The PDK used here is ASAP7 with modified .lib files: the timing, capacitance and power values were changed, while the .lef, .gds and wire RC files are unchanged. All results below are for the modified .lib, and differ from what the original PDK gives.

### src/rtl/fifo_pkg.sv
// rtl/fifo_pkg.sv - shared types and constants for the FIFO stream drain adapter
package fifo_pkg;

    localparam int SKID_DEPTH         = 3;
    localparam int DEFAULT_DATA_WIDTH = 16;

    typedef enum logic [1:0] {
        IDLE  = 2'd0,
        RUN   = 2'd1,
        DRAIN = 2'd2
    } drain_state_e;

    // Circular pointer advance over the SKID_DEPTH entries.
    function automatic logic [1:0] ptr_inc(input logic [1:0] ptr);
        return (ptr == 2'(SKID_DEPTH - 1)) ? 2'd0 : ptr + 2'd1;
    endfunction

endpackage

### src/rtl/skid_buf3.sv
// rtl/skid_buf3.sv - 3-entry circular skid buffer with push/pop, count and head data
module skid_buf3
    import fifo_pkg::*;
#(
    parameter int DATA_WIDTH = DEFAULT_DATA_WIDTH
) (
    input  logic                  clk,
    input  logic                  rst_n,
    input  logic                  push,
    input  logic [DATA_WIDTH-1:0] push_data,
    input  logic                  pop,
    output logic [1:0]            cnt,
    output logic [DATA_WIDTH-1:0] head_data
);

    logic [DATA_WIDTH-1:0] mem_q [SKID_DEPTH];
    logic [DATA_WIDTH-1:0] mem_d [SKID_DEPTH];
    logic [1:0]            head_q, head_d;
    logic [1:0]            tail_q, tail_d;
    logic [1:0]            cnt_q, cnt_d;

    always_comb begin
        mem_d  = mem_q;
        head_d = head_q;
        tail_d = tail_q;
        cnt_d  = cnt_q;
        for (int i = 0; i < SKID_DEPTH; i++) begin
            if (push && (tail_q == 2'(i))) begin
                mem_d[i] = push_data;
            end
        end
        if (push) begin
            tail_d = ptr_inc(tail_q);
        end
        if (pop) begin
            head_d = ptr_inc(head_q);
        end
        case ({push, pop})
            2'b10:   cnt_d = cnt_q + 2'd1;
            2'b01:   cnt_d = cnt_q - 2'd1;
            default: cnt_d = cnt_q;
        endcase
    end

    always_ff @(posedge clk or negedge rst_n) begin
        if (!rst_n) begin
            for (int i = 0; i < SKID_DEPTH; i++) begin
                mem_q[i] <= '0;
            end
            head_q <= 2'd0;
            tail_q <= 2'd0;
            cnt_q  <= 2'd0;
        end else begin
            mem_q  <= mem_d;
            head_q <= head_d;
            tail_q <= tail_d;
            cnt_q  <= cnt_d;
        end
    end

    always_comb begin
        case (head_q)
            2'd1:    head_data = mem_q[1];
            2'd2:    head_data = mem_q[2];
            default: head_data = mem_q[0];
        endcase
    end

    assign cnt = cnt_q;

endmodule

### src/rtl/fifo_stream_drain.sv
// rtl/fifo_stream_drain.sv - drains a synchronous FIFO into a valid/ready stream
module fifo_stream_drain
    import fifo_pkg::*;
#(
    parameter int DATA_WIDTH = DEFAULT_DATA_WIDTH,
    parameter int CNT_WIDTH  = 16
) (
    input  logic                  clk,
    input  logic                  rst_n,
    input  logic                  en,
    input  logic                  fifo_empty,
    input  logic [DATA_WIDTH-1:0] fifo_data_out,
    input  logic                  fifo_underflow,
    output logic                  fifo_rd_en,
    output logic [DATA_WIDTH-1:0] m_data,
    output logic                  m_valid,
    input  logic                  m_ready,
    output logic                  busy,
    output logic [CNT_WIDTH-1:0]  word_cnt,
    output logic                  err
);

    drain_state_e          state_q, state_d;
    logic                  inflight_q, inflight_d;
    logic [CNT_WIDTH-1:0]  word_cnt_q, word_cnt_d;
    logic                  err_q, err_d;
    logic [1:0]            buf_cnt;
    logic                  credit_ok;
    logic                  pop;

    // A read is only issued when the word it returns is guaranteed a free slot.
    assign credit_ok  = ({1'b0, buf_cnt} + {2'b00, inflight_q}) < 3'(SKID_DEPTH);
    assign fifo_rd_en = (state_q == RUN) && !fifo_empty && credit_ok;
    assign m_valid    = (buf_cnt != 2'd0);
    assign pop        = m_valid && m_ready;

    always_comb begin
        state_d    = state_q;
        inflight_d = fifo_rd_en;
        word_cnt_d = pop ? word_cnt_q + CNT_WIDTH'(1) : word_cnt_q;
        err_d      = err_q || fifo_underflow;
        case (state_q)
            IDLE:    if (en) state_d = RUN;
            RUN:     if (!en) state_d = DRAIN;
            DRAIN: begin
                if (en) begin
                    state_d = RUN;
                end else if (!inflight_q && (buf_cnt == 2'd0)) begin
                    state_d = IDLE;
                end
            end
            default: state_d = IDLE;
        endcase
    end

    always_ff @(posedge clk or negedge rst_n) begin
        if (!rst_n) begin
            state_q    <= IDLE;
            inflight_q <= 1'b0;
            word_cnt_q <= '0;
            err_q      <= 1'b0;
        end else begin
            state_q    <= state_d;
            inflight_q <= inflight_d;
            word_cnt_q <= word_cnt_d;
            err_q      <= err_d;
        end
    end

    skid_buf3 #(
        .DATA_WIDTH (DATA_WIDTH)
    ) u_skid (
        .clk       (clk),
        .rst_n     (rst_n),
        .push      (inflight_q),
        .push_data (fifo_data_out),
        .pop       (pop),
        .cnt       (buf_cnt),
        .head_data (m_data)
    );

    assign busy     = (state_q != IDLE) || (buf_cnt != 2'd0);
    assign word_cnt = word_cnt_q;
    assign err      = err_q;

endmodule

### config.mk
export PLATFORM = asap7
export DESIGN_NAME = fifo_stream_drain
export DESIGN_NICKNAME = d
export VERILOG_FILES = /design/src/rtl/fifo_pkg.sv /design/src/rtl/skid_buf3.sv /design/src/rtl/fifo_stream_drain.sv
export SDC_FILE = /design/constraint.sdc
export NUM_CORES = 1
export LEC_CHECK = 0
export BUFFER_PORTS_ARGS = -buffer_cell BUFx2_ASAP7_75t_R
export CAP_MARGIN = 20
export CELL_PAD_IN_SITES_DETAIL_PLACEMENT = 0
export CELL_PAD_IN_SITES_GLOBAL_PLACEMENT = 1
export CORE_MARGIN = 2.5
export CORE_UTILIZATION = 42
export CORNER = TC
export CTS_BUF_LIST = BUFx2_ASAP7_75t_R BUFx4_ASAP7_75t_R BUFx8_ASAP7_75t_R
export DETAILED_ROUTE_END_ITERATION = 7
export PLACE_DENSITY_LB_ADDON = 0.08
export SETUP_SLACK_MARGIN = 20.0
export SYNTH_ARGS = -nofsm -noshare
export SYNTH_HDL_FRONTEND = slang
export SYNTH_SLANG_ARGS = --single-unit
export TC_NLDM_LIB_FILES = /design/modified/asap7sc7p5t_AO_RVT_TT_nldm_211120.lib /design/modified/asap7sc7p5t_INVBUF_RVT_TT_nldm_220122.lib /design/modified/asap7sc7p5t_OA_RVT_TT_nldm_211120.lib /design/modified/asap7sc7p5t_SIMPLE_RVT_TT_nldm_211120.lib /design/modified/asap7sc7p5t_SEQ_RVT_TT_nldm_220123.lib
### constraint.sdc
# times in ps, capacitances in fF
create_clock -name clk -period 190 [get_ports clk]
set_input_delay 28.5 -clock clk [delete_from_list [all_inputs] [get_ports clk]]
set_output_delay 28.5 -clock clk [all_outputs]
set_load 0.5 [all_outputs]
### asap7_excerpts/config.mk
# Excerpt of asap7/config.mk
# The design's config.mk overrides what is set with ?=.
export DONT_USE_CELLS          = *x1p*_ASAP7* *xp*_ASAP7*
export DONT_USE_CELLS          += SDF* ICG*
export PLACE_DENSITY ?= 0.60
export MIN_ROUTING_LAYER       ?= M2
export MIN_CLK_ROUTING_LAYER   ?= M4
export MAX_ROUTING_LAYER       ?= M7
### asap7_excerpts/tech.lef
# Excerpt of asap7/lef/asap7_tech_1x_201209.lef
LAYER M1
  TYPE ROUTING ;
  DIRECTION VERTICAL ;
  PITCH 0.036 ;
  WIDTH 0.018 ;
END M1
LAYER M2
  TYPE ROUTING ;
  DIRECTION HORIZONTAL ;
  WIDTH 0.018 ;
  PITCH 0.045 0.036 ;
END M2
LAYER M3
  TYPE ROUTING ;
  DIRECTION VERTICAL ;
  PITCH 0.036 ;
  WIDTH 0.018 ;
END M3
LAYER M4
  TYPE ROUTING ;
  DIRECTION HORIZONTAL ;
  PITCH 0.048 ;
  WIDTH 0.024 ;
END M4
LAYER M5
  TYPE ROUTING ;
  DIRECTION VERTICAL ;
  PITCH 0.048 ;
  WIDTH 0.024 ;
END M5
LAYER M6
  TYPE ROUTING ;
  DIRECTION HORIZONTAL ;
  PITCH 0.064 ;
  WIDTH 0.032 ;
END M6
LAYER M7
  TYPE ROUTING ;
  DIRECTION VERTICAL ;
  PITCH 0.064 ;
  WIDTH 0.032 ;
  TYPE ROUTING ;
  DIRECTION VERTICAL ;
END M7
# Excerpt of asap7/lef/asap7sc7p5t_28_R_1x_220121a.lef
SITE asap7sc7p5t
  CLASS CORE ;
  SIZE 0.054 BY 0.270 ;
END asap7sc7p5t
### asap7_excerpts/setRC.tcl
# Excerpt of asap7/setRC.tcl
# Resistance in kohm and capacitance in fF, per um of wire. Final timing uses extracted values instead.
set_layer_rc -layer M2 -resistance 4.62311E-02 -capacitance 1.84542E-01
set_layer_rc -layer M3 -resistance 3.63251E-02 -capacitance 1.53955E-01
set_layer_rc -layer M4 -resistance 2.03083E-02 -capacitance 1.89434E-01
set_layer_rc -layer M5 -resistance 1.93005E-02 -capacitance 1.71593E-01
set_layer_rc -layer M6 -resistance 1.18619E-02 -capacitance 1.76146E-01
set_layer_rc -layer M7 -resistance 1.25311E-02 -capacitance 1.47030E-01
set_wire_rc -signal -resistance 3.23151E-02 -capacitance 1.73323E-01
set_wire_rc -clock -resistance 5.13971E-02 -capacitance 1.44549E-01
### asap7_excerpts/modified/cells.lib
/* modified .lib (not the original values) */
/* An excerpt, not the whole library; the values are the modified ones that the flow read. Cells:
   for some kinds of gate, the type with the most total area after synthesis (run 1). It also covers
   part of the worst setup path after synthesis (run 1). Some of that path's arcs have their delay
   table, with only the index points near the path's slews and loads. Where several tables fit an
   arc's edges, the slowest sets its delay; tables that set no delay on this path are left out.
   Further tables are examples, with their first few index points only. All files have the units and
   conditions of the first. Everything else is left out. */
/* /design/modified/asap7sc7p5t_AO_RVT_TT_nldm_211120.lib (modified) */
library (asap7sc7p5t_AO_RVT_TT_nldm_211120) {
  delay_model : table_lookup;
  capacitive_load_unit (1,ff);
  leakage_power_unit : "1pW";
  time_unit : "1ps";
  voltage_unit : "1V";
  nom_voltage : 0.7;
  lu_table_template (delay_template_7x7_x1) {
    variable_1 : input_net_transition;
    variable_2 : total_output_net_capacitance;
  }
  power_lut_template (power_template_7x7_x1) {
    variable_1 : input_transition_time;
    variable_2 : total_output_net_capacitance;
  }
  cell (AO21x1_ASAP7_75t_R) {
    area : 0.08748;
    leakage_power () {
      value : 131.04;
    }
    pin (Y) {
      direction : output;
      function : "(A1 * A2) + (B)";
      timing () {
        related_pin : "A1";
        timing_sense : positive_unate;
        timing_type : combinational;
        cell_rise (delay_template_7x7_x1) {
          index_1 ("5, 10");
          index_2 ("0.72, 1.44");
          values ( \
            "14.9774, 17.917", \
            "15.9726, 18.9108" \
          );
        }
      }
      internal_power () {
        related_pin : "B";
        when : "(!A1 * !A2)";
        rise_power (power_template_7x7_x1) {
          index_1 ("5, 10, 20");
          index_2 ("0.72, 1.44, 2.88");
          values ( \
            "0.150597, 0.156638, 0.161583", \
            "0.144399, 0.150098, 0.155225", \
            "0.138326, 0.143129, 0.149599" \
          );
        }
      }
    }
    pin (A1) {
      direction : input;
      capacitance : 0.422579;
    }
    pin (A2) {
      direction : input;
      capacitance : 0.433215;
    }
    pin (B) {
      direction : input;
      capacitance : 0.43376;
    }
  }
}
/* /design/modified/asap7sc7p5t_INVBUF_RVT_TT_nldm_220122.lib (modified) */
library (asap7sc7p5t_INVBUF_RVT_TT_nldm_211120) {
  lu_table_template (delay_template_7x7_x1) {
    variable_1 : input_net_transition;
    variable_2 : total_output_net_capacitance;
  }
  power_lut_template (power_template_7x7_x1) {
    variable_1 : input_transition_time;
    variable_2 : total_output_net_capacitance;
  }
  cell (BUFx2_ASAP7_75t_R) {
    area : 0.0729;
    leakage_power () {
      value : 249.66;
    }
    pin (Y) {
      direction : output;
      function : "A";
      timing () {
        related_pin : "A";
        timing_sense : positive_unate;
        timing_type : combinational;
        cell_rise (delay_template_7x7_x1) {
          index_1 ("5, 10");
          index_2 ("1.44, 2.88, 5.76");
          values ( \
            "9.5979, 11.477, 14.8632", \
            "10.6054, 12.445, 15.8933" \
          );
        }
      }
      internal_power () {
        related_pin : "A";
        rise_power (power_template_7x7_x1) {
          index_1 ("5, 10");
          index_2 ("1.44, 2.88, 5.76");
          values ( \
            "0.161627, 0.169357, 0.176336", \
            "0.158238, 0.165325, 0.173229" \
          );
        }
      }
    }
    pin (A) {
      direction : input;
      capacitance : 0.454137;
    }
  }
  cell (INVx1_ASAP7_75t_R) {
    area : 0.04374;
    leakage_power () {
      value : 104.876;
    }
    pin (Y) {
      direction : output;
      function : "!A";
      timing () {
        related_pin : "A";
        timing_sense : negative_unate;
        timing_type : combinational;
        cell_rise (delay_template_7x7_x1) {
          index_1 ("5, 10, 20");
          index_2 ("0.72, 1.44");
          values ( \
            "6.07829, 8.6603", \
            "7.65544, 10.222", \
            "10.202, 13.4364" \
          );
        }
      }
    }
    pin (A) {
      direction : input;
      capacitance : 0.452547;
    }
  }
}
/* /design/modified/asap7sc7p5t_OA_RVT_TT_nldm_211120.lib (modified) */
library (asap7sc7p5t_OA_RVT_TT_nldm_211120) {
  lu_table_template (delay_template_7x7_x1) {
    variable_1 : input_net_transition;
    variable_2 : total_output_net_capacitance;
  }
  cell (OAI21x1_ASAP7_75t_R) {
    area : 0.11664;
    leakage_power () {
      value : 149.891;
    }
    pin (Y) {
      direction : output;
      function : "(!A1 * !A2) + (!B)";
      timing () {
        related_pin : "A1";
        timing_sense : negative_unate;
        timing_type : combinational;
        cell_rise (delay_template_7x7_x1) {
          index_1 ("5, 10");
          index_2 ("0.72, 1.44");
          values ( \
            "7.7487, 9.88605", \
            "8.88645, 11.0452" \
          );
        }
      }
    }
    pin (A1) {
      direction : input;
      capacitance : 1.16802;
    }
    pin (A2) {
      direction : input;
      capacitance : 1.00012;
    }
    pin (B) {
      direction : input;
      capacitance : 1.31322;
    }
  }
}
/* /design/modified/asap7sc7p5t_SIMPLE_RVT_TT_nldm_211120.lib (modified) */
library (asap7sc7p5t_SIMPLE_RVT_TT_nldm_211120) {
  lu_table_template (delay_template_7x7_x1) {
    variable_1 : input_net_transition;
    variable_2 : total_output_net_capacitance;
  }
  cell (AND2x2_ASAP7_75t_R) {
    area : 0.08748;
    leakage_power () {
      value : 253.138;
    }
    pin (Y) {
      direction : output;
      function : "(A * B)";
    }
    pin (A) {
      direction : input;
      capacitance : 0.497826;
    }
    pin (B) {
      direction : input;
      capacitance : 0.542112;
    }
  }
  cell (AND2x4_ASAP7_75t_R) {
    area : 0.1458;
    pin (Y) {
      direction : output;
      function : "(A * B)";
      timing () {
        related_pin : "A";
        timing_sense : positive_unate;
        timing_type : combinational;
        cell_fall (delay_template_7x7_x1) {
          index_1 ("20, 40");
          index_2 ("2.88, 5.76");
          values ( \
            "22.027, 24.7909", \
            "27.9866, 30.7484" \
          );
        }
      }
    }
    pin (A) {
      direction : input;
      capacitance : 1.0535;
    }
    pin (B) {
      direction : input;
      capacitance : 1.01601;
    }
  }
  cell (NAND2x1_ASAP7_75t_R) {
    area : 0.08748;
    leakage_power () {
      value : 93.9726;
    }
    pin (Y) {
      direction : output;
      function : "(!A) + (!B)";
      timing () {
        related_pin : "A";
        timing_sense : negative_unate;
        timing_type : combinational;
        cell_rise (delay_template_7x7_x1) {
          index_1 ("5, 10, 20");
          index_2 ("0.72, 1.44, 2.88");
          values ( \
            "6.4338, 8.27161, 11.8561", \
            "7.49735, 9.39548, 12.968", \
            "9.76543, 11.6278, 15.2446" \
          );
        }
      }
    }
    pin (A) {
      direction : input;
      capacitance : 0.970379;
    }
    pin (B) {
      direction : input;
      capacitance : 0.970524;
    }
  }
  cell (NOR2x1_ASAP7_75t_R) {
    area : 0.08748;
    leakage_power () {
      value : 144.431;
    }
    pin (Y) {
      direction : output;
      function : "(!A * !B)";
      timing () {
        related_pin : "A";
        timing_sense : negative_unate;
        timing_type : combinational;
        cell_rise (delay_template_7x7_x1) {
          index_1 ("5, 10, 20");
          index_2 ("0.72, 1.44");
          values ( \
            "6.93212, 9.02769", \
            "8.05518, 10.1673", \
            "9.83828, 12.1885" \
          );
        }
      }
    }
    pin (A) {
      direction : input;
      capacitance : 0.961306;
    }
    pin (B) {
      direction : input;
      capacitance : 0.976493;
    }
  }
  cell (OR4x1_ASAP7_75t_R) {
    area : 0.10206;
    leakage_power () {
      value : 137.682;
    }
    pin (Y) {
      direction : output;
      function : "(A) + (B) + (C) + (D)";
    }
    pin (A) {
      direction : input;
      capacitance : 0.57829;
    }
    pin (B) {
      direction : input;
      capacitance : 0.535299;
    }
    pin (C) {
      direction : input;
      capacitance : 0.531344;
    }
    pin (D) {
      direction : input;
      capacitance : 0.550215;
    }
  }
  cell (OR5x1_ASAP7_75t_R) {
    area : 0.11664;
    pin (Y) {
      direction : output;
      function : "(A) + (B) + (C) + (D) + (E)";
      timing () {
        related_pin : "E";
        timing_sense : positive_unate;
        timing_type : combinational;
        cell_fall (delay_template_7x7_x1) {
          index_1 ("5, 10, 20");
          index_2 ("0.72, 1.44");
          values ( \
            "30.4369, 33.4905", \
            "31.1752, 34.2042", \
            "32.4379, 35.4704" \
          );
        }
      }
    }
    pin (A) {
      direction : input;
      capacitance : 0.501161;
    }
    pin (B) {
      direction : input;
      capacitance : 0.455577;
    }
    pin (C) {
      direction : input;
      capacitance : 0.453966;
    }
    pin (D) {
      direction : input;
      capacitance : 0.454577;
    }
    pin (E) {
      direction : input;
      capacitance : 0.490766;
    }
  }
  cell (OR5x2_ASAP7_75t_R) {
    area : 0.13122;
    pin (Y) {
      direction : output;
      function : "(A) + (B) + (C) + (D) + (E)";
      timing () {
        related_pin : "C";
        timing_sense : positive_unate;
        timing_type : combinational;
        cell_fall (delay_template_7x7_x1) {
          index_1 ("5, 10");
          index_2 ("1.44, 2.88, 5.76");
          values ( \
            "35.681, 39.1627, 44.6174", \
            "36.4477, 39.9358, 45.3747" \
          );
        }
      }
    }
    pin (A) {
      direction : input;
      capacitance : 0.501592;
    }
    pin (B) {
      direction : input;
      capacitance : 0.455394;
    }
    pin (C) {
      direction : input;
      capacitance : 0.453605;
    }
    pin (D) {
      direction : input;
      capacitance : 0.455077;
    }
    pin (E) {
      direction : input;
      capacitance : 0.491007;
    }
  }
  cell (TIEHIx1_ASAP7_75t_R) {
    area : 0.04374;
    leakage_power () {
      value : 1.92026;
    }
    pin (H) {
      direction : output;
      function : "1";
    }
  }
  cell (XNOR2x1_ASAP7_75t_R) {
    area : 0.17496;
    pin (Y) {
      direction : output;
      function : "(A * B) + (!A * !B)";
      timing () {
        related_pin : "B";
        timing_sense : negative_unate;
        timing_type : combinational;
        when : "!A";
        cell_rise (delay_template_7x7_x1) {
          index_1 ("5, 10, 20");
          index_2 ("0.72, 1.44, 2.88");
          values ( \
            "6.58073, 8.47418, 12.1619", \
            "7.47682, 9.3784, 13.0814", \
            "9.08258, 11.1142, 14.8155" \
          );
        }
      }
    }
    pin (A) {
      direction : input;
      capacitance : 1.27643;
    }
    pin (B) {
      direction : input;
      capacitance : 1.27373;
    }
  }
  cell (XNOR2x2_ASAP7_75t_R) {
    area : 0.16038;
    leakage_power () {
      value : 328.786;
    }
    pin (Y) {
      direction : output;
      function : "(A * B) + (!A * !B)";
    }
    pin (A) {
      direction : input;
      capacitance : 0.81703;
    }
    pin (B) {
      direction : input;
      capacitance : 0.789892;
    }
  }
}
/* /design/modified/asap7sc7p5t_SEQ_RVT_TT_nldm_220123.lib (modified) */
library (asap7sc7p5t_SEQ_RVT_TT_nldm_220123) {
  lu_table_template (delay_template_7x7) {
    variable_1 : input_net_transition;
    variable_2 : total_output_net_capacitance;
  }
  power_lut_template (passive_power_template_7x1) {
    variable_1 : input_transition_time;
  }
  cell (DFFASRHQNx1_ASAP7_75t_R) {
    area : 0.37908;
    leakage_power () {
      value : 308.754;
    }
    pin (QN) {
      direction : output;
      function : "IQN";
      timing () {
        related_pin : "CLK";
        timing_sense : non_unate;
        timing_type : rising_edge;
        cell_fall (delay_template_7x7) {
          index_1 ("5, 10, 20");
          index_2 ("2.88, 5.76, 11.52");
          values ( \
            "40.3297, 48.3872, 61.356", \
            "41.3672, 49.4247, 62.3964", \
            "43.3837, 51.4426, 64.4154" \
          );
        }
      }
    }
    pin (CLK) {
      direction : input;
      capacitance : 0.467528;
      internal_power () {
        when : "(!D * !RESETN * !SETN * !QN)";
        rise_power (passive_power_template_7x1) {
          index_1 ("5, 10, 20");
          values ( \
            "0.264344, 0.261467, 0.256636" \
          );
        }
      }
    }
    pin (D) {
      direction : input;
      capacitance : 0.567296;
    }
    pin (RESETN) {
      direction : input;
      capacitance : 0.747188;
    }
    pin (SETN) {
      direction : input;
      capacitance : 1.09024;
    }
    ff (IQN,IQNN) {
      clear : "!SETN";
      clocked_on : "CLK";
      next_state : "!D";
      preset : "!RESETN";
    }
  }
}
The following results are with the modified .lib, not the original.
After elaboration in Yosys (flattened, before gate mapping)

Cells that the tools add are included.

Eq/ne operators: 11
Reductions and logical operators: 18
$lt $le $gt $ge: 1
$add $sub $neg: 6
Multiplexer cells: 9

Operators by type and width:

| kind                                                                   | count |
|---|---|
| 16-bit case mux with 2 select lines                                    | 1 |
| 16-bit by 1-bit adder with 16-bit output (second input constant)       | 1 |
| 2-bit 2-to-1 mux                                                       | 6 |
| 2-bit by 1-bit equality test with 1-bit output (second input constant) | 4 |
| 2-bit equality test (second input constant)                            | 4 |
| 1-bit logical AND                                                      | 7 |
| 2-bit by 1-bit adder with 2-bit output (second input constant)         | 3 |
| 2-bit zero test                                                        | 3 |
| 2-bit case mux with 3 select lines                                     | 1 |
| 2-bit nonzero test                                                     | 3 |
| 2-bit != test (second input constant)                                  | 2 |
| 2-bit case mux with 2 select lines                                     | 1 |
| 2-bit by 1-bit adder with 3-bit output                                 | 1 |
| 3-bit by 2-bit < comparator with 1-bit output (second input constant)  | 1 |
| 3-bit != test (second input constant)                                  | 1 |
| 3-bit AND reduction                                                    | 1 |
| 1-bit zero test                                                        | 2 |
| 1-bit logical OR                                                       | 2 |
| 2-bit by 1-bit subtractor with 2-bit output (second input constant)    | 1 |

Output and inout port bits: 36
Word-level logic and storage cells: 55
Register bits after elaboration: 74
Input bits: 22

Depth between registers and ports, before layout

Gate-level depths: netlist (run 1).

Depth after elaboration: 5
Gate-level depth with buffers: 7
Depth with buffers taken out: 5

Cells and area by module

A second synthesis (run 1) with hierarchy kept.

Cell total of the unflattened synthesis: 472
Area total of the unflattened synthesis: 61.746 um^2

Modules (own cells, without submodules):

| module            | area each (um^2) | times used | sequential area each (um^2) | cells an instance |
|---|---|---|---|---|
| skid_buf3         | 47.691           | 1          | 20.470                      | 381 |
| fifo_stream_drain | 14.055           | 1          | 7.582                       | 91 |

Worst setup path before layout (run 1)

OpenSTA, ideal clock, no wires.

Path type: register to register
Start: register u_skid.cnt_q[1], in the netlist u_skid.cnt[1]
End: register word_cnt_q[10], in the netlist word_cnt[10]
Period minus slack after synthesis: 161.4 ps
Path slack: 28.6 ps
Cell stages (with the launch flop): 5
Arrival: 150.1 ps
Path buffers: 0
Data required time: 178.7 ps
Setup time: 11.3 ps
Cells stage by stage: DFFASRHQNx1 AND2x4 OR5x2 OR5x1 XNOR2x1

Longest elaborated chain between the ends: 2

RTL lines:

| what                   | line                    | source |
|---|---|---|
| start, declared        | skid_buf3.sv:20         | `logic [1:0] cnt_q, cnt_d;` |
| start signal, assigned | skid_buf3.sv:57         | `cnt_q <= cnt_d;` |
| 2-bit nonzero test     | fifo_stream_drain.sv:34 | `assign m_valid = (buf_cnt != 2'd0);` |
| 1-bit logical AND      | fifo_stream_drain.sv:35 | `assign pop = m_valid && m_ready;` |
| end signal, assigned   | fifo_stream_drain.sv:65 | `word_cnt_q <= word_cnt_d;` |
| end, declared          | fifo_stream_drain.sv:25 | `logic [CNT_WIDTH-1:0] word_cnt_q, word_cnt_d;` |

Every way passes these cells.
A chain may end at the register's enable or synchronous reset.

Worst setup path in the final report (run 1)

Start: register u_skid.head_q[0]
End: output port m_data[9]

Longest elaborated chain between the ends: 2
Elaborated cells on any way between the ends: 3
Classes of those cells: eq/ne: 2; mux: 1

RTL lines:

| what                                                                                  | line                    | source |
|---|---|---|
| start, declared                                                                       | skid_buf3.sv:18         | `logic [1:0] head_q, head_d;` |
| start signal, assigned                                                                | skid_buf3.sv:50         | `head_q <= 2'd0;` |
| start signal, assigned                                                                | skid_buf3.sv:55         | `head_q <= head_d;` |
| 2-bit equality test or 2-bit by 1-bit equality test with 1-bit output (tied branches) | skid_buf3.sv:62         | `case (head_q)` |
| 16-bit case mux with 2 select lines *                                                 | skid_buf3.sv:62         |  |
| end, declared                                                                         | fifo_stream_drain.sv:15 | `output logic [DATA_WIDTH-1:0] m_data,` |

Every way passes the cells marked *; elsewhere a longest branch is shown, timed or not.

The excerpt's cells in the synthesized netlist (run 1)

Cells by type:

| cell type                     | count | area of all instances (um^2) |
|---|---|---|
| DFFASRHQNx1                   | 74    | 28.052 |
| AO21x1                        | 57    | 4.986 |
| BUFx2                         | 65    | 4.738 |
| NOR2x1                        | 51    | 4.461 |
| OAI21x1                       | 18    | 2.100 |
| XNOR2x2                       | 13    | 2.085 |
| INVx1                         | 30    | 1.312 |
| OR4x1                         | 7     | 0.714 |
| NAND2x1                       | 6     | 0.525 |
| AND2x2                        | 5     | 0.437 |
| XNOR2x1                       | 2     | 0.350 |
| OR5x1                         | 2     | 0.233 |
| AND2x4                        | 1     | 0.146 |
| OR5x2                         | 1     | 0.131 |
| TIEHIx1                       | 1     | 0.044 |
| types not in the excerpt (13) | 43    | 4.855 |
| total                         | 376   | 55.171 |

Cell delays on the worst setup path before layout (run 1)

OpenSTA, ideal clock, no wires.

Path type: register to register
Clock arrival at the launching flip-flop: 0.0 ps

Arcs:

| cell type   | pins      | edge in and out | input transition (ps) | fanout | load (fF) | cell delay (ps) |
|---|---|---|---|---|---|---|
| DFFASRHQNx1 | CLK -> QN | rise -> fall    | 0.0                   | 5      | 4.17      | 42.9 |
| AND2x4      | A -> Y    | fall -> fall    | 27.8                  | 5      | 2.95      | 24.4 |
| OR5x2       | C -> Y    | fall -> fall    | 9.2                   | 5      | 3.28      | 40.6 |
| OR5x1       | E -> Y    | fall -> fall    | 18.2                  | 1      | 1.27      | 34.5 |
| XNOR2x1     | B -> Y    | fall -> rise    | 13.7                  | 1      | 0.57      | 7.7 |

Arrival: 150.1 ps
Data required time: 178.7 ps
Path slack: 28.6 ps

The following results are with the modified .lib, not the original.
==> reports/summary.md, run 1 <==
The flow ran to the end, and the final reports show no timing, DRC or antenna violations. Global routing consumed, over all layers together, 4.98% of the routing resources. Counting distinct cell types in the post-synthesis netlist gives 28. In the final timing run, aggregate negative setup slack is 0 ps. The gate count after technology mapping came out at 376.

Of the cells placed in the final design, the portion with a size suffix greater than 1 is 31.4%. The mean number of vias per cell works out to 6.04. TritonCTS built the clock tree. For the via count of the routed design, the log shows 3,382.

The endpoint class of the critical path is an output port. CTS built an H-tree with a depth of 3. By instance count, the cell type seen most on the critical path is AO21x1_ASAP7_75t_R. Subtracting the final worst setup slack from the clock period gives 178 ps. Setup repair after global routing could not meet its margin everywhere.

The final count of negative-setup-slack endpoints is 0, and the total count of max-transition violations in the final report is 0. The slew at the pin with the worst max-slew slack works out to 79.1 ps. In this design, the stage delay of the slowest critical-path cell is 41 ps. Timing would allow up to 5.61 GHz.

The worst-case IR drop observed on VDD is 0.00790 V. The worst hold path belongs to the class in2reg. The maximum clock insertion buffer count is 2. After clock tree synthesis, the clock-pin slew on the worst setup and hold paths is 14 ps. The total length of routed wires came out at 1060 um.

In this run the tool buffered the top-level ports with 57 buffer cells. The starting utilization of the core area was 43.7%. The detailed router's first-iteration violation count was 61. In this run the worst path has a maximum fanout of 8.

The critical path is of the reg2out type. The number of hold violations in the final report was 0; the routed length per instance was 1.90 um. The number of DRC violations after detailed routing is 0. After floorplanning, the core was divided into 41 placement rows. The first global-routing pass estimated 1680 um of wire. The first detailed-routing pass ran for 3 iterations. The number of routed nets with antenna violations was 0; the number of maximum-capacitance violations was 0. Power spread over the standard cell area amounts to 33,700 mW/mm2. The floorplan step defined a core boundary enclosing 126 um2.

For the clock sink count, the log shows 74. The synthesized area per cell is 0.147 um2. The buffering stage count on the worst path with inverters included was 3. Data on the critical path is required at its endpoint by 162 ps. After legalization and detailed placement, the total HPWL measured 740 um. The worst-case clock skew was 3.25 ps; the maximum number of pins on one net before global-route repair was 60. The x dimension of the die is 16.5 um.

Category of cells accounting for the largest share of critical-path delay: flip-flops. The via count of the first global-routing pass is 3,108, and the relative area change from synthesis to final layout is 16.9%. The slowest stage of the critical path is the DFFASRHQNx1_ASAP7_75t_R cell.

For this design the static power due to leakage is 58.3 nW. Number of fillers in the final layout: 678. 0 antenna diodes ended up in the layout. Synthesized cell area: 55.2 um2. After layout, the worst path uses 93.8% of the clock period.

The logs give 495 for the count of nets after finishing and 50.8% for the sequential cell area fraction in the yosys report. The cell sitting at the root of the clock tree is a BUFx4_ASAP7_75t_R. The I/O pin count was 58. The clock reaches the later pin of the worst-skew pair after 35 ps. Buffers inserted during clock tree synthesis total 9. The worst setup path is launched from a flop. The arrival time at the worst endpoint is 150 ps, and the die height is 16.5 um.

On the final layout, the worst hold slack is 7.05 ps. Normalized max-slew margin: 75.3%. The run gives 271 um2 as the overall die area. For the number of synthesis warnings, the log shows 1. After global routing the overflow that remains totals 0. Walking the worst path, the cells encountered are BUFx6f -> BUFx4f -> NOR2x1 -> AO21x1 -> AO21x1 -> BUFx3. The final weighted congestion in routability-driven placement is 0.525. The flip-flop and latch count after synthesis is 74.
area by class of cell:
class	count	area, um2	area share, %
clock buffer	13	1.33	2.06
clock inverter	3	0.233	0.362
inverter	31	1.40	2.17
multi-input combinational	200	20.7	32.1
sequential	74	28.1	43.5
tap	82	2.39	3.71
tie	74	3.24	5.02
timing repair buffer	83	7.16	11.1
cells by family after synthesis:
kind of cell | after synthesis | share of synthesized area [%]
buf+inv | 101 | 12.0
flops | 74 | 50.8
compound gates | 96 | 18.0
simple gates | 89 | 14.7
other cells | 1 | 0.0793
xor+xnor | 15 | 4.41
layout by cell type (no fill, tap or decap), drive strengths merged:
cell,instances
AND2,6
AND3,5
AND4,1
AO21,57
AOI21,1
BUF,96
DFFASRHQN,74
INV,34
NAND2,6
NOR2,51
OA21,2
OA211,4
OA22,14
OAI21,18
OR2,3
OR3,6
OR4,8
OR5,3
TIEHI,74
XNOR2,15
what timing repair did:
action	CTS	global route
pin swaps	5	15
setup buffers	6	5
endpoints found under the setup margin	19	17
cloned	2	0
gates resized for setup	19	15
hold buffers	1	0
hold endpoints to repair	4	0
flip-flops by register name, indices dropped and copies added (netlist names):
signal and cells:
err 1, u_skid.head_q 2, state_q 2, inflight_q 1, u_skid.tail_q 2, u_skid.cnt 2
u_skid.mem_q 48, word_cnt 16
synth_stat cells (all sizes together):
library cell,number,share of area (%)
XNOR2,15,4.4
OR2,3,0.53
OA21,2,0.37
OA22,14,3.7
AO21,57,9.0
AND2,6,1.1
OR5,3,0.66
OAI21,18,3.8
BUF,70,9.5
OR4,8,1.5
TIEHI,1,0.079
OA211,4,0.85
OR3,6,0.95
INV,31,2.5
NAND2,6,0.95
AND4,1,0.18
DFFASRHQN,74,51
AOI21,1,0.21
AND3,5,0.79
NOR2,51,8.1
power by group:
part,internal (mW),switching [mW]
combinational,0.654,0.390
sequential,0.695,0.153
clock,0.126,0.154
total,1.47,0.696
worst paths after layout:
check | from | end | slack (ps) | cells past startpoint
min in group asynchronous | rst_n | word_cnt[10]$_DFFE_PN0P_ | 8 | 2
worst max-delay path | u_skid.head_q[0]$_DFFE_PN0P_ | m_data[9] | 12 | 6
worst min-delay path | en | state_q[0]$_DFFE_PN0P_ | 7 | 2
worst min register to register | word_cnt[10]$_DFFE_PN0P_ | word_cnt[10]$_DFFE_PN0P_ | 44 | 2
worst max register to register | word_cnt[0]$_DFFE_PN0P_ | word_cnt[10]$_DFFE_PN0P_ | 25 | 4
max in group asynchronous | rst_n | u_skid.mem_q[15]$_DFFE_PN0P_ | 129 | 3
layer usage:
| layer | vias to the layer above | GRT usage (%) | wire length (um) |
|---|---|---|---|
| M7 | - | 0 | 0 |
| M6 | 0 | 0 | 0 |
| M5 | 0 | 2.04 | 40 |
| M4 | 44 | 2.35 | 94 |
| M3 | 142 | 8.74 | 482 |
| M2 | 1896 | 11.5 | 446 |
| M1 | 1300 | - | - |
per-stage QoR:
step	power, mW	util, %	worst slack, ps	instance area [um2]	instances
finish	2.17	51.1	11.7	64.5	560
global route	2.27	51.1	6.18	64.5	560
CTS	2.15	50.6	10.4	63.8	555
detailed placement	1.80	48.3	22.3	60.9	530
global placement	1.80	48.3	24.5	60.9	530
floorplan	1.72	-	28.6	58.4	449
Power figures use the tool's default switching activity.
==> run 2, diff against run 1 <==
--- a/config.mk
+++ b/config.mk
@@ -15,7 +15,6 @@
 export CTS_BUF_LIST = BUFx2_ASAP7_75t_R BUFx4_ASAP7_75t_R BUFx8_ASAP7_75t_R
 export DETAILED_ROUTE_END_ITERATION = 7
 export PLACE_DENSITY_LB_ADDON = 0.08
-export SETUP_SLACK_MARGIN = 20.0
 export SYNTH_ARGS = -nofsm -noshare
 export SYNTH_HDL_FRONTEND = slang
 export SYNTH_SLANG_ARGS = --single-unit
The following results are with the modified .lib, not the original.
==> reports/summary.md, run 2 (synthesis gave the netlist of run 1 again) <==
The peak fanout along the critical path was 15. Counting cells, the worst reg-to-reg path comes to 4. The relative area change from synthesis to final layout is 13.5%. The launching instance or port of the critical path is u_skid.head_q[0]$_DFFE_PN0P_. For the total count of max-transition violations in the final report, the log shows 0. The top cell types in the final layout, fill and taps aside, are 74 x DFFASRHQNx1_ASAP7_75t_R, 74 x TIEHIx1_ASAP7_75t_R, 58 x BUFx2_ASAP7_75t_R. The flow ran to the end, and the final reports show no timing, DRC or antenna violations. Global routing consumed, over all layers together, 4.86% of the routing resources. The die is 16.5 um wide. Walking the worst path, the cells encountered are INVx1 -> NAND2x1 -> BUFx3 -> OA22x2 -> OAI21x1 -> BUFx2.

For the design internal power, the log shows 1.39 mW. After clock tree synthesis, the clock-pin slew on the worst setup and hold paths is 14 ps. The share of the core filled with cells is 49.6%, and the routed length per instance is 1.88 um. In this design, the largest share of critical-path delay is due to buffers and inverters.

Starting utilization of the core area: 43.7%. The smallest clock period supported by the final layout is computed as 182 ps. Required time of the critical path: 162 ps. The number of H-tree levels came out at 3. The final layout contains routed wiring with a total length of 1030 um. Per report_power, the combinational group accounts for 45.4% of the total. The analysis attributes to cell leakage a power of 52.6 nW. For this design the total switching power over the nets is 0.670 mW. The mean number of vias per cell came out at 6.02. The slowest stage of the critical path is the DFFASRHQNx1_ASAP7_75t_R cell. In this run switching power makes up 32.5% of total power.

The clock passes through at most 2 buffers. The endpoint identified for the worst register-to-register timing path is word_cnt[10]$_DFFE_PN0P_. The run gives 75.3% as the normalized max-slew margin.

The root cell of the clock tree was BUFx4_ASAP7_75t_R. The count of nets after finishing was 483. The first detailed-routing pass took 3 iterations. In this run the power density over the cells is 32,900 mW/mm2.

Capturing instance or port of the critical path: m_data[2]. Of the total power, registers draw 41.1%. The reg-to-reg critical path startpoint is u_skid.cnt[1]$_DFFE_PN0P_. The floorplan has 41 rows. The final count of negative-setup-slack endpoints was 0. Entering global routing, the biggest net connects 60 pins. The number of antenna diodes in the final layout is 0. For the number of hold violations in the final report, the log shows 0. The total area inside the core boundary comes to 126 um2. The tools report the number of routed nets with antenna violations as 0.

Upper clock frequency limit: 5.50 GHz. Cells with a size suffix above 1 make up 28.3% of the layout. The detailed-placement wirelength estimate is 740 um. Across the run, the number of max-cap violations was 0. The logs give 35 ps for the latest clock arrival within the worst-skew pair and 1650 um for the first-pass GRT wire length. The tools report the endpoint class of the critical path as an output port. The run gives 3,066 as the via count of the first global-routing pass. The class of the worst hold path was in2reg. Buffers placed on the I/O ports in this run total 57.

The number of standard cells in the final layout excluding fillers was 548; the die height was 16.5 um. The post-CTS resize count came out at 0. The register with the most flip-flops in the layout has 48 of them. The number of clock buffers added by TritonCTS is 9. Including well taps, the total number of placed cells is 530. The tools report the final weighted congestion in routability-driven placement as 0.525. The I/O pin count is 58, and the logic depth of the worst setup path including buffers is 6.

After layout, the design draws a total of 2.06 mW. The tools report the arrival time at the worst endpoint as 153 ps. Category of the most critical setup path: reg2out. The final critical path takes up 95.6% of the cycle. The routed layout has 3,299 vias. The category of the worst setup path launch point was a flop. Summed over all layers, the global routing overflow is 0.

Clock share of power: 13.6%. Setup repair after global routing left no endpoint under its margin. The slew at the pin with the worst max-slew slack is 79.0 ps.

The clock drives 74 sinks. The setup check on the worst reg-to-reg path leaves a slack of 19 ps. The floorplan step defined a die boundary enclosing 271 um2. After the first detailed-routing iteration, the DRC count stood at 75. Setup total negative slack on the finished layout was measured at 0 ps. The tools report the number of DRC violations after detailed routing as 0. The run gives 3.34 ps as the worst-case clock skew.

The register name with the most flops was u_skid.mem_q. Together, buffers and inverters on the worst path number 3. TritonCTS built the clock tree. The largest incremental delay on the critical path was 40 ps; the peak supply drop was 0.00769 V.
## run 2: changes by cell type in the layout (fill, tap and decap cells not counted), sizes merged
cell  delta
BUF     -12
## run 2: how the worst min path moves through the flow
stage / from / to / slack (ps) / cells after the start
finish: en / state_q[0]$_DFFE_PN0P_ / 7 / 2
global route: en / state_q[0]$_DFFE_PN0P_ / 4 / 2
CTS: en / state_q[0]$_DFFE_PN0P_ / 5 / 2
detailed placement: rst_n / word_cnt[5]$_DFFE_PN0P_ / 36 / 1
global placement: rst_n / word_cnt[5]$_DFFE_PN0P_ / 35 / 1
floorplan: rst_n / err$_DFF_PN0_ / 16 / 0
## run 2: through the flow
step | hold WS [ps] | worst slack, ps | cell area [um2]
2_1_floorplan | 15.8 | 28.6 | 58.4
3_3_place_gp | 35.0 | 24.5 | 60.9
3_5_place_dp | 35.7 | 22.3 | 60.9
4_1_cts | 4.94 | 5.51 | 62.6
5_1_grt | 4.20 | 0.221 | 62.6
6_report | 6.99 | 8.30 | 62.6
## run 2: layer usage
| layer | vias up | global-route usage (%) | wire length [um] |
|---|---|---|---|
| M2 | 1838 | 11.1 | 430 |
| M1 | 1276 | - | - |
| M5 | 0 | 2.04 | 43 |
| M3 | 141 | 8.50 | 462 |
| M7 | - | 0 | 0 |
| M6 | 0 | 0 | 0 |
| M4 | 44 | 2.35 | 96 |
## run 2: layout make-up
class,count,area [um2]
clock buffers,13,1.33
well taps,82,2.39
tie cells,74,3.24
repair buffers,71,5.54
inverters,31,1.37
flip-flops and latches,74,28.1
fillers,687,63.5
clock inverters,3,0.233
multi-input cells,200,20.5
## run 2: timing repair
action,4_1_cts,5_1_grt
hold buffers,1,0
hold endpoints to repair,4,0
endpoints found under the setup margin,14,0
setup buffers,1,0
## run 2: worst register-to-register path, stage by stage (launching register included)
cell	delay (ps)
DFFASRHQNx1_ASAP7_75t_R	47
AND2x4_ASAP7_75t_R	26
OR5x2_ASAP7_75t_R	42
OR5x1_ASAP7_75t_R	36
XNOR2x1_ASAP7_75t_R	8
## run 2: power by group through the flow
| stage | Clock (mW) | Combinational (mW) | Sequential (mW) |
|---|---|---|---|
| floorplan | 0 | 0.885 | 0.839 |
| global placement | 0 | 0.943 | 0.857 |
| detailed placement | 0 | 0.946 | 0.859 |
| CTS | 0.286 | 0.956 | 0.849 |
| global route | 0.303 | 0.997 | 0.861 |
| finish | 0.280 | 0.936 | 0.847 |
==> run 3, diff against run 2 <==
--- a/config.mk
+++ b/config.mk
@@ -14,6 +14,7 @@
 export CORNER = TC
 export CTS_BUF_LIST = BUFx2_ASAP7_75t_R BUFx4_ASAP7_75t_R BUFx8_ASAP7_75t_R
 export DETAILED_ROUTE_END_ITERATION = 7
+export GPL_ROUTABILITY_DRIVEN = 1
 export PLACE_DENSITY_LB_ADDON = 0.08
 export SYNTH_ARGS = -nofsm -noshare
 export SYNTH_HDL_FRONTEND = slang
==> constraint.sdc (replaced) <==
# times in ps, capacitances in fF
create_clock -name clk -period 150 [get_ports clk]
set_input_delay 22.5 -clock clk [delete_from_list [all_inputs] [get_ports clk]]
set_output_delay 22.5 -clock clk [all_outputs]
set_load 0.5 [all_outputs]
The following results are with the modified .lib, not the original.
==> reports/summary.md, run 3 (synthesis gave the netlist of run 1 again) <==
58 I/O pins were placed. The library cells used most frequently in the layout, excluding fill and tap cells, are 74 x DFFASRHQNx1_ASAP7_75t_R, 74 x TIEHIx1_ASAP7_75t_R, 57 x AO21x1_ASAP7_75t_R. Headroom to the max-slew limit came out at 82.3%. At the placement stage, the worst setup path has a slack of -1.46 ps. Among cell families on the critical path, the largest total delay comes from flip-flops. For the detailed router's first-iteration violation count, the log shows 68. In this run the remaining antenna-violating nets after routing total 0. The largest incremental delay on the critical path works out to 40 ps. For this design the static power due to leakage is 65.8 nW. The total negative setup slack came out at -347 ps. The count of buffers inserted at the top-level ports works out to 57. The launching instance or port of the critical path is u_skid.head_q[0]$_DFFE_PN0P_.

The post-CTS clock slew at the launch and capture registers of the worst setup and hold paths is 14 ps. For this configuration, the core starts out at a cell density of 43.7%. The x dimension of the die came out at 16.5 um. The logs give -19.0 ps for the worst setup slack after layout and 126 um2 for the core box area.

The tools report the overall power consumption as 2.84 mW. The run gives 33 as the maximum number of pins on one net before global-route repair. The global-route M4 utilization is 2.31%. CTS built an H-tree with a depth of 3. TritonCTS built the clock tree. The slew at the pin with the worst max-slew slack was 56.8 ps. For the latest clock arrival within the worst-skew pair, the log shows 33 ps.

Setup repair after global routing could not meet its margin everywhere. The path class of the tightest hold or removal check is in2async. The relative area change from synthesis to final layout was 21.5%. Counting the fill cells in the layout gives 704. Counting tap cells, the placed design contains a total of 553 instances.

Timing would allow up to 5.92 GHz. The buffering stage count on the worst path with inverters included was 3; the total count of max-transition violations in the final report was 0. The finished layout holds 585 standard cells, fillers aside. The critical path's slowest cell was DFFASRHQNx1_ASAP7_75t_R.

The logs give 3,469 for the via count of the routed design and 9 for the TritonCTS buffer count. Counting along the longest clock path gives a buffer depth of 2. Arrival time at the worst endpoint: 146 ps. The routed length per instance works out to 1.80 um. The register name with the most flops was u_skid.mem_q.

The number of maximum-capacitance violations came out at 0. The congestion estimate from routability-driven global placement came to 0.521. The most crowded layer after global routing is M2. Root cell of the clock tree: BUFx4_ASAP7_75t_R. The peak supply drop was 0.00990 V; the power per cell area was 42,400 mW/mm2. Once detailed placement completed, the half-perimeter wirelength came to 789 um. After floorplanning, the core was divided into 41 placement rows. Along the worst path, the maximum fanout reaches 10. For this run, the post-layout net count is 520. The die covers 271 um2.

Category of the worst setup path launch point: a flop. The signal on the critical path passes through BUFx6f -> NAND2x2 -> BUFx3 -> OA22x2 -> OAI21x1 -> BUFx2. The endpoint class of the critical path was an output port. Setup violations remaining at the end of the flow were counted as 29. The register with the most flip-flops in the layout has 48 of them.

After detailed routing, the M3 layer carries 474 um of wire. The tools report the global routing M2 resource utilization as 11.3%. On the final layout, the worst clock skew is 2.21 ps. The worst path in the final design needs a cycle of 169 ps, including I/O delays and setup.

Before antenna repair, the detailed router went through 4 iterations. M3 routing resource usage after global routing: 8.90%. In the detailed route, the total length drawn on M4 is 100 um.

The checks that failed: negative setup slack. The via count of the first global-routing pass was 3,269; the number of DRC violations after detailed routing was 0. The tools report the number of hold violations in the final report as 0. For the M2 routed wirelength after detailed routing, the log shows 436 um. The critical path is of the reg2out type.

The flow ran to the end, but the final reports show violations. The total length of routed wires is 1050 um, and the die height is 16.5 um. In the global route stage, overall resource usage came out at 4.94%. The number of antenna cells inserted was 0. The clock sink count was 74; the worst-case register-to-register setup slack was -11 ps.

After detailed routing, the number of vias per cell comes to 5.93. The ratio of final minimum period to clock period came out at 113%. The first global-routing pass estimated 1680 um of wire.

The reg-to-reg critical path startpoint is u_skid.cnt[0]$_DFFE_PN0P_. Of the cells placed in the final design, the portion with a size suffix greater than 1 is 35.2%. Data on the critical path is required at its endpoint by 128 ps. Total global routing overflow: 0.
==> run 3: what timing repair did <==
item	4_1_cts	5_1_grt
setup buffers	9	5
gates resized for setup	26	5
pin swaps	9	3
setup endpoints to repair	22	31
hold buffers	2	0
hold endpoints to repair	18	0
==> run 3: path summary, 6_finish.rpt <==
path | endpoint | cells past startpoint
setup / recovery | m_data[3] | 6
hold / removal | word_cnt[5]$_DFFE_PN0P_ | 2
setup reg to reg | word_cnt[8]$_DFFE_PN0P_ | 6
hold reg to reg | word_cnt[10]$_DFFE_PN0P_ | 2
max in group asynchronous | u_skid.mem_q[21]$_DFFE_PN0P_ | 3
min in group clk | err$_DFF_PN0_ | 2
==> run 3: power breakdown <==
part	internal (mW)	total [mW]	leakage, nW	switching [mW]
Clock	0.152	0.358	3.50	0.206
Combinational	0.906	1.43	48.9	0.529
Sequential	0.880	1.05	13.4	0.172
==> run 3: cell type report <==
cell class              count  area [um2]  share of cell area [%]
repair buffers            108        9.55                    14.2
flip-flops and latches     74        28.1                    41.8
clock inverters             5       0.452                   0.674
tie cells                  74        3.24                    4.83
well taps                  82        2.39                    3.57
clock buffers              11        1.12                    1.67
inverters                  31        1.50                    2.24
multi-input cells         200        20.7                    30.9
==> run 3: metal layers <==
layer | part of all wire (%) | vias to the layer above
M6 | 0 | 0
M4 | 9.5 | 44
M1 | - | 1347
M5 | 3.9 | 0
M7 | 0 | -
M3 | 45 | 160
M2 | 41 | 1918
==> run 3: metrics by stage <==
stage	hold WS [ps]	instance area (um2)	util [%]
floorplan	9.80	58.4	-
global placement	31.0	63.2	50.1
CTS	1.94	66.3	52.6
detailed placement	30.8	63.2	50.1
global route	0.565	67.0	53.1
finish	1.90	67.0	53.1
